$ cat src/rtl/display_bcd_varredura.sv
// Time-multiplexed 8-digit common-anode seven-segment driver fed by packed BCD.
// New values are buffered and committed only on slot boundaries; outputs are registered.
module display_bcd_varredura #(
    parameter int NUM_DIGITS  = 8,
    parameter int SCAN_DIV    = 50000,
    parameter int BLINK_SCANS = 64
) (
    input  logic                    clock,
    input  logic                    reset,
    input  logic [4*NUM_DIGITS-1:0] segmentos,
    input  logic                    neg,
    input  logic                    atualiza,
    output logic [NUM_DIGITS-1:0]   anodo,
    output logic [6:0]              catodo,
    output logic                    estouro,
    output logic                    erro_bcd
);

    localparam int PRESC_W = $clog2(SCAN_DIV);
    localparam int DIG_W   = $clog2(NUM_DIGITS);
    localparam int SCAN_W  = (BLINK_SCANS > 1) ? $clog2(BLINK_SCANS) : 1;

    localparam logic [PRESC_W-1:0] PRESC_LAST = PRESC_W'(SCAN_DIV - 1);
    localparam logic [DIG_W-1:0]   DIG_LAST   = DIG_W'(NUM_DIGITS - 1);
    localparam logic [SCAN_W-1:0]  SCAN_LAST  = SCAN_W'(BLINK_SCANS - 1);

    localparam logic [6:0] SEG_MINUS = 7'h3F;
    localparam logic [6:0] SEG_E     = 7'h06;
    localparam logic [6:0] SEG_BLANK = 7'h7F;

    typedef enum logic {
        PH_ON,
        PH_OFF
    } phase_t;

    logic [PRESC_W-1:0]      presc;
    logic [DIG_W-1:0]        dig;
    logic [4*NUM_DIGITS-1:0] sombra;
    logic                    sombra_neg;
    logic                    pend;
    logic [4*NUM_DIGITS-1:0] ativo;
    logic                    ativo_neg;
    phase_t                  phase;
    phase_t                  phase_next;
    logic [SCAN_W-1:0]       scan_cnt;
    logic [SCAN_W-1:0]       scan_cnt_next;

    logic                    slot_end;
    logic                    scan_wrap;
    logic                    commit;
    logic [4*NUM_DIGITS-1:0] commit_val;
    logic                    commit_neg;
    logic [DIG_W-1:0]        msd;
    logic [3:0]              nibble;
    logic [6:0]              code;
    logic [NUM_DIGITS-1:0]   anodo_next;

    function automatic logic [6:0] seg_decode(input logic [3:0] n);
        case (n)
            4'd0:    seg_decode = 7'h40;
            4'd1:    seg_decode = 7'h79;
            4'd2:    seg_decode = 7'h24;
            4'd3:    seg_decode = 7'h30;
            4'd4:    seg_decode = 7'h19;
            4'd5:    seg_decode = 7'h12;
            4'd6:    seg_decode = 7'h02;
            4'd7:    seg_decode = 7'h78;
            4'd8:    seg_decode = 7'h00;
            4'd9:    seg_decode = 7'h10;
            default: seg_decode = SEG_E;
        endcase
    endfunction

    // Highest non-zero nibble; an all-zero value still reports digit 0.
    function automatic logic [DIG_W-1:0] find_msd(input logic [4*NUM_DIGITS-1:0] v);
        find_msd = '0;
        for (int i = 0; i < NUM_DIGITS; i++) begin
            if (v[4*i +: 4] != 4'd0) find_msd = DIG_W'(i);
        end
    endfunction

    function automatic logic has_invalid(input logic [4*NUM_DIGITS-1:0] v);
        has_invalid = 1'b0;
        for (int i = 0; i < NUM_DIGITS; i++) begin
            if (v[4*i +: 4] > 4'd9) has_invalid = 1'b1;
        end
    endfunction

    assign slot_end   = (presc == PRESC_LAST);
    assign scan_wrap  = slot_end && (dig == DIG_LAST);
    // A strobe landing on the boundary edge goes straight to the display.
    assign commit     = slot_end && (pend || atualiza);
    assign commit_val = atualiza ? segmentos : sombra;
    assign commit_neg = atualiza ? neg : sombra_neg;

    // NOTE: every sequential register uses <= so all of them see pre-edge values.
    always_ff @(posedge clock) begin
        if (!reset) begin
            presc      <= '0;
            dig        <= '0;
            sombra     <= '0;
            sombra_neg <= 1'b0;
            pend       <= 1'b0;
            ativo      <= '0;
            ativo_neg  <= 1'b0;
            estouro    <= 1'b0;
            erro_bcd   <= 1'b0;
        end else begin
            if (slot_end) begin
                presc <= '0;
                dig   <= (dig == DIG_LAST) ? '0 : dig + 1'b1;
            end else begin
                presc <= presc + 1'b1;
            end

            if (atualiza) begin
                sombra     <= segmentos;
                sombra_neg <= neg;
                pend       <= 1'b1;
            end

            if (commit) begin
                ativo     <= commit_val;
                ativo_neg <= commit_neg;
                pend      <= 1'b0;
                estouro   <= commit_neg && (find_msd(commit_val) == DIG_LAST);
                erro_bcd  <= has_invalid(commit_val);
            end
        end
    end

    // NOTE: always_comb assigns defaults first so no path leaves a latch behind.
    always_comb begin
        phase_next    = phase;
        scan_cnt_next = scan_cnt;
        if (!estouro) begin
            phase_next    = PH_ON;
            scan_cnt_next = '0;
        end else if (scan_wrap) begin
            if (scan_cnt == SCAN_LAST) begin
                scan_cnt_next = '0;
                phase_next    = (phase == PH_ON) ? PH_OFF : PH_ON;
            end else begin
                scan_cnt_next = scan_cnt + 1'b1;
            end
        end
    end

    always_ff @(posedge clock) begin
        if (!reset) begin
            phase    <= PH_ON;
            scan_cnt <= '0;
        end else begin
            phase    <= phase_next;
            scan_cnt <= scan_cnt_next;
        end
    end

    always_comb begin
        msd    = find_msd(ativo);
        nibble = ativo[4*int'(dig) +: 4];
        code   = SEG_BLANK;
        if (dig <= msd) begin
            code = seg_decode(nibble);
        end else if (ativo_neg && (int'(dig) == int'(msd) + 1)) begin
            code = SEG_MINUS;
        end
    end

    // First cycle of each slot is dark so the previous digit does not ghost.
    always_comb begin
        anodo_next = '1;
        if ((presc != '0) && !(estouro && (phase == PH_OFF))) begin
            anodo_next[dig] = 1'b0;
        end
    end

    always_ff @(posedge clock) begin
        if (!reset) begin
            anodo  <= '1;
            catodo <= SEG_BLANK;
        end else begin
            anodo  <= anodo_next;
            catodo <= code;
        end
    end

endmodule

$ cat config.mk
export PLATFORM = asap7
export DESIGN_NAME = display_bcd_varredura
export DESIGN_NICKNAME = d
export VERILOG_FILES = /design/src/rtl/display_bcd_varredura.sv
export SDC_FILE = /design/constraint.sdc
export NUM_CORES = 1
export LEC_CHECK = 0
export ABC_AREA = 0
export ABC_CLOCK_PERIOD_IN_PS = 1080
export BUFFER_PORTS_ARGS = -buffer_cell BUFx2_ASAP7_75t_R
export CORE_UTILIZATION = 52
export CORNER = TC
export DETAILED_ROUTE_END_ITERATION = 8
export PLACE_DENSITY = 0.73
export SLEW_MARGIN = 5
export SYNTH_ARGS = -nofsm -noshare
export SYNTH_HDL_FRONTEND = slang
export SYNTH_SLANG_ARGS = --single-unit
$ cat constraint.sdc
# times in ps, capacitances in fF
create_clock -name clock -period 1080 [get_ports clock]
set_input_delay 162 -clock clock [delete_from_list [all_inputs] [get_ports clock]]
set_output_delay 162 -clock clock [all_outputs]
set_load 10 [all_outputs]
==> results of run 1 <==
[worst max-delay path by stage]
stage	startpoint	to	slack, ps	cells past startpoint
2_1_floorplan	atualiza	erro_bcd$_SDFFE_PN0P_	657	8
3_3_place_gp	atualiza	erro_bcd$_SDFFE_PN0P_	501	8
3_5_place_dp	atualiza	erro_bcd$_SDFFE_PN0P_	496	8
4_1_cts	atualiza	erro_bcd$_SDFFE_PN0P_	569	8
5_1_grt	atualiza	erro_bcd$_SDFFE_PN0P_	554	8
6_report	atualiza	erro_bcd$_SDFFE_PN0P_	568	8
[power groups by stage]
stage / logic, W / registers, W / clock network [W]
3_3_place_gp: 0.0000172 / 0.000129 / 0
3_5_place_dp: 0.0000174 / 0.000129 / 0
4_1_cts: 0.0000174 / 0.000124 / 0.0000831
2_1_floorplan: 0.0000143 / 0.000129 / 0
5_1_grt: 0.0000182 / 0.000124 / 0.0000867
6_report: 0.0000173 / 0.000124 / 0.0000822
[routing by layer]
metal / global-route usage, % / routed length, um / part of all wire, %
M3: 13.66 / 527 / 45
M5: 2.890 / 39 / 3.3
M6: 0 / 0 / 0
M4: 2.647 / 83 / 7.1
M7: 0 / 0 / 0
M2: 18.21 / 524 / 45
[metrics by stage]
step / util (%) / worst slack, ps
6_report: 58.02 / 567.7
5_1_grt: 58.02 / 553.9
4_1_cts: 58.02 / 568.6
3_5_place_dp: 56.10 / 495.5
3_3_place_gp: 56.10 / 500.9
2_1_floorplan: - / 657.2
[cell families after synthesis]
logic type / Yosys count
and+or+nand+nor: 239
AOI/OAI and AO/OA: 121
DFF: 110
buffers and inverters: 78
xor gates and xnor gates: 12
adders and majority gates: 1
[worst reg2reg max path: cells and delay by family (launching register included)]
kind	cells	stage delay, ps
flops	1	72
compound gates	2	109
buf+inv	1	77
simple gates	5	216
[synthesized netlist by cell type, drive strengths merged, types with 2 or more instances]
| master | instances |
|---|---|
| OR3 | 28 |
| NOR2 | 38 |
| AO21 | 43 |
| OR2 | 5 |
| DFFHQN | 110 |
| OAI21 | 9 |
| AND2 | 45 |
| AND4 | 14 |
| OA21 | 11 |
| AOI21 | 2 |
| NAND2 | 75 |
| BUF | 37 |
| AND3 | 20 |
| XOR2 | 7 |
| INV | 41 |
| OR4 | 5 |
| XNOR2 | 5 |
| OR5 | 8 |
| OA211 | 50 |
[flip-flops by register name, summed over array words and instances, names as in the netlist]
signal,cells
sombra_neg,1
sombra,32
phase,1
erro_bcd,1
catodo,7
ativo_neg,1
scan_cnt,6
presc,16
pend,1
ativo,32
dig,3
estouro,1
anodo,8
[cell type report]
class	instances	area (um2)
fill	701	57.63
multi-input combinational	373	36.60
sequential	110	32.08
timing repair buffer	55	4.053
tap	86	2.508
clock buffer	13	2.114
inverter	41	1.793
clock inverter	3	0.5249
==> run summary, run 1 <==
IO Port Bufs - 52
Total GRT Usage - 7.574%
XOR/XNOR Fraction of Synth Area - 2.629%
Post-CTS Hold Fix Bufs - 0
Peak supply drop - 1.020 mV
Initial core utilization - 53.31%
Nets@finish - 626
Kind of end point of the critical path - flop
Crit-path leading delay family - buffers and inverters
Largest cells by area after synthesis - DFFHQNx1 (44%), NAND2x1 (9.0%), OA211x2 (8.0%)
Num CTS Buffers - 9
Wire length per cell - 1.724 um
Hold Slack - 65.62 ps
Gr ovfl total - 0
Yosys warns - 1
Minimum clock period - 512.3 ps
Slowest cell on crit path - BUFx3
Max-cap violation count - 0
TritonCTS clock tree - built
HP Start - scan_cnt[0]$_SDFFE_PN0P_
Placeable Area - 137.3 um2
Routability cong. - 0.5343
Die Area - 192.2 um2
Tot Pwr - 0.0002232 W
Routed WL - 1.174 mm
Synth Instances - 561
FMAX - 1.952 GHz
Slew Limit Fails - 0
Reg2reg start - presc[10]$_SDFF_PP0_
Largest family of logic cells by synthesized area - simple AND/OR/NAND/NOR gates
Comb power frac - 7.8%
Post-synthesis register bit count - 110
Sequential Power Share - 55.4%
Top_reg_cell synth - DFFHQNx1
Pre-Repair DR Iteration Count - 4
Endpoints failing hold - 0
Remaining DRCs - 0
Worst min-delay path class - flop to flop
Hold path cells - 2
Synth-to-Final Area Change - 8.844%
Synth top area share - 43.82%
Leakage power - 76.61 nW
Routed vias/inst - 6.822
Rows - 43
Clock buffer depth - 2
Final Cycle Share - 47.43%
Most common cell after layout, fill and taps aside - DFFHQNx1
Root Buffer Master - BUFx4
First-pass GRT wire length - 1.923 mm
CTS Sinks - 110
Fraction of the yosys area taken by sequential cells - 43.82%
Post-synthesis simple-gate area fraction - 29.44%
H-tree levels - 3
Critical path buffer and inverter count - 4
Share of cells above drive strength 1 - 33.11%
Die width - 13.86 um
Final Setup Violations - 0
Largest net degree at the start of global routing - 82
Crit-path cells - BUFx2 -> BUFx3 -> INVx1 -> AO21x2 -> BUFx3 -> OR5x1 -> OR5x1 -> OA211x2
Avg Cell Area, Syn - 0.1305 um2
Reg2Reg Capture Point - erro_bcd$_SDFFE_PN0P_
Reg2Reg Depth - 8
Die Height - 13.86 um
Post-cts gate resize count - 0
Adder-cell share of the synthesized area - 0.1793%
Status - completed
CP max stage delay - 86 ps
Final non-filler cell area - 79.67 um2
Slew @ Worst Pin - 275.0 ps
Cell Pwr Density - 2802 nW/um2
Compound-Gate Fraction of Synth Area - 17.73%
Worst skew pair latency - 69 ps
WS Path Type - input pin to flop
Unrepaired setup endpoints after global routing - no
Finished Layout Cells - 681
Clock slew at reported path FFs - 31 ps
Number of DRC markers in iteration 0 - 160
Most frequent cells in the layout - DFFHQNx1 (110), NAND2x1 (75), BUFx2 (52), OA211x2 (50), AND2x2 (44)
WHS Endpoint - scan_cnt[0]$_SDFFE_PN0P_
Mapped Nets - 597
DR vias - 4646
# diodes - 0
Switch Pwr - 0.00005213 W
WP data required - 1144 ps
IO Pins - 53
Post-DP Area - 77.03 um2
Yosys cell types - 29
Detail Route Antenna Nets - 0
Final Skew - 6.458 ps
Setup TNS - 0 ps
Rel. slew slack - 14.06%
Vias in the first global route - 4255
HPWL after DPL - 835.7 um
CP max FO - 68
Ys async rst share - 0%
Reg2Reg Setup Slack - 603 ps
Post CTS Setup Buffer Count - 0
Cells after DPL - 665
Switching part of the total power - 23.35%
Largest area contributor in the netlist - DFFHQNx1
WP data arrival - 576 ps
CP startpoint kind - input pin
Internal - 0.0001710 W
Clock power frac - 36.8%
Post-Syn Area - 73.19 um2
No activity file was read; power rests on OpenSTA's default activity.
==> run 2, diff against run 1 <==
ABC_CLOCK_PERIOD_IN_PS = 412   (was 1080)
PLACE_DENSITY = 0.76   (was 0.73)
clock period = 412 ps   (was 1080 ps; I/O delays follow)
==> run 2 against run 1 <==
Final cell count increased by 1.0%. Worst hold slack got worse by 36 ps. Sequential power increased to 2.6 times the previous value. Critical path type is now flop to flop. Critical endpoint is now presc[15]$_SDFF_PP0_. Largest cell class unchanged. Largest power group unchanged.
==> run summary, run 2 (synthesis gave the netlist of run 1 again) <==
Most common cell after layout, fill and taps aside - DFFHQNx1
Most frequent cells in the layout - DFFHQNx1 (110), NAND2x1 (75), BUFx2 (52), OA211x2 (50), AND2x2 (44)
Slew Limit Fails - 0
Synth-to-Final Area Change - 8.446%
Switch Pwr - 0.0001325 W
Footprint of the multi-input gates - 36.60 um2
Leakage power - 76.77 nW
Pre-Repair DR Iteration Count - 5
Peak supply drop - 2.551 mV
Detail Route Antenna Nets - 0
# diodes - 0
CP startpoint kind - flop
Minimum clock period - 378.3 ps
Number of DRC markers in iteration 0 - 94
Worst min-delay path class - input pin to flop
Initial core utilization - 53.31%
IO Port Bufs - 52
CTS Sinks - 110
Post CTS Setup Buffer Count - 0
DR vias - 4790
FMAX - 2.644 GHz
Hold Slack - 29.72 ps
First-pass GRT wire length - 1.975 mm
Placeable Area - 137.3 um2
HPWL after DPL - 872.4 um
Post-cts gate resize count - 0
Kind of end point of the critical path - flop
Unrepaired setup endpoints after global routing - no
Remaining DRCs - 0
Crit-path cells - OR5x1 -> OR5x1 -> OR3x1 -> OR2x2 -> OR3x1 -> XOR2x2 -> AND2x4
Routed vias/inst - 6.962
WS Path Type - flop to flop
M4 WL - 92 um
Reg2Reg Setup Slack - 34 ps
Routed wl M3 - 539 um
Largest net degree at the start of global routing - 51
Final Skew - 4.965 ps
Clock power frac - 29.9%
WP data arrival - 434 ps
H-tree levels - 3
Max-cap violation count - 0
Critical path buffer and inverter count - 0
Rel. slew slack - 47.08%
Die width - 13.86 um
Die Height - 13.86 um
Post-CTS Hold Fix Bufs - 0
Crit-path leading delay family - simple AND/OR/NAND/NOR gates
Slowest cell on crit path - DFFHQNx1
Die Area - 192.2 um2
Slew @ Worst Pin - 169.4 ps
Final Cycle Share - 91.81%
Routability cong. - 0.5545
Fillers - 695
CP max FO - 5
Total GRT Usage - 7.774%
Nets@finish - 634
Clock buffer depth - 2
Internal - 0.0003958 W
Final Setup Violations - 0
Comb power frac - 8.8%
WP data required - 468 ps
Fin util - 57.81%
M2 Wirelength - 529 um
Reg area - 32.08 um2
Switching part of the total power - 25.07%
Setup TNS - 0 ps
CP max stage delay - 71 ps
Share of cells above drive strength 1 - 33.89%
Max Used Layer - M5
Rows - 43
IO Pins - 53
Cells after DPL - 673
Regs by FF count - ativo: 32 flops, sombra: 32 flops, presc: 16 flops
TritonCTS clock tree - built
Status - completed
Num CTS Buffers - 9
Endpoints failing hold - 0
Gr ovfl total - 0
Vias in the first global route - 4429
Sequential Power Share - 61.3%
Worst skew pair latency - 68 ps
Cell Pwr Density - 6656 nW/um2
Clock slew at reported path FFs - 30 ps
Wire length per cell - 1.746 um
Routed WL - 1.201 mm
Root Buffer Master - BUFx4
Finished Layout Cells - 688
[run 2: changes by cell type in the layout (fill, tap and decap cells not counted), sizes merged]
cell,previous run,this run
INV,43,45
BUF,68,74
CKINVDC,1,0
[run 2: cell type report]
class                   instances  share of cell area (%)
multi-input cells             373                   46.11
flip-flops and latches        110                   40.41
repair buffers                 63                   6.135
well taps                      86                   3.159
inverters                      41                   2.259
clock buffers                  11                   1.451
clock inverters                 4                  0.4776
[run 2: path summary, 6_finish.rpt]
| path | start | end | depth (start not counted) |
|---|---|---|---|
| setup / recovery | presc[2]$_SDFF_PP0_ | presc[15]$_SDFF_PP0_ | 7 |
| hold / removal | segmentos[24] | sombra[24]$_SDFF_PN0_ | 3 |
| setup reg to reg | presc[2]$_SDFF_PP0_ | presc[15]$_SDFF_PP0_ | 7 |
| hold reg to reg | scan_cnt[0]$_SDFFE_PN0P_ | scan_cnt[0]$_SDFFE_PN0P_ | 2 |
[run 2: power by group through the flow]
stage,logic (W),clock network (W),registers (W)
after floorplan,0.0000373,0,0.000337
after global placement,0.0000458,0,0.000338
after detailed placement,0.0000464,0,0.000338
after CTS,0.0000465,0.000161,0.000324
after global routing,0.0000486,0.000170,0.000324
final,0.0000463,0.000158,0.000324
[run 2: worst reg2reg max path, delay by kind of cell (launching register included)]
kind	cells	stage delay (ps)
xor gates and xnor gates	1	36
and+or+nand+nor	6	260
DFF	1	71
[run 2: routing by layer]
layer / vias up / GRT usage, %
M1: 1972 / -
M2: 2558 / 18.54
M3: 224 / 14.28
M4: 36 / 2.524
M5: 0 / 2.975
M6: 0 / 0
M7: - / 0
[run 2: stage by stage]
stage / power [W] / area (um2) / setup WS [ps]
after CTS: 0.0005315 / 79.37 / 35.20
after global routing: 0.0005427 / 79.37 / 27.35
after floorplan: 0.0003746 / 73.19 / 52.33
final: 0.0005283 / 79.37 / 33.73
after global placement: 0.0003834 / 77.84 / 43.94
after detailed placement: 0.0003841 / 77.84 / 37.45
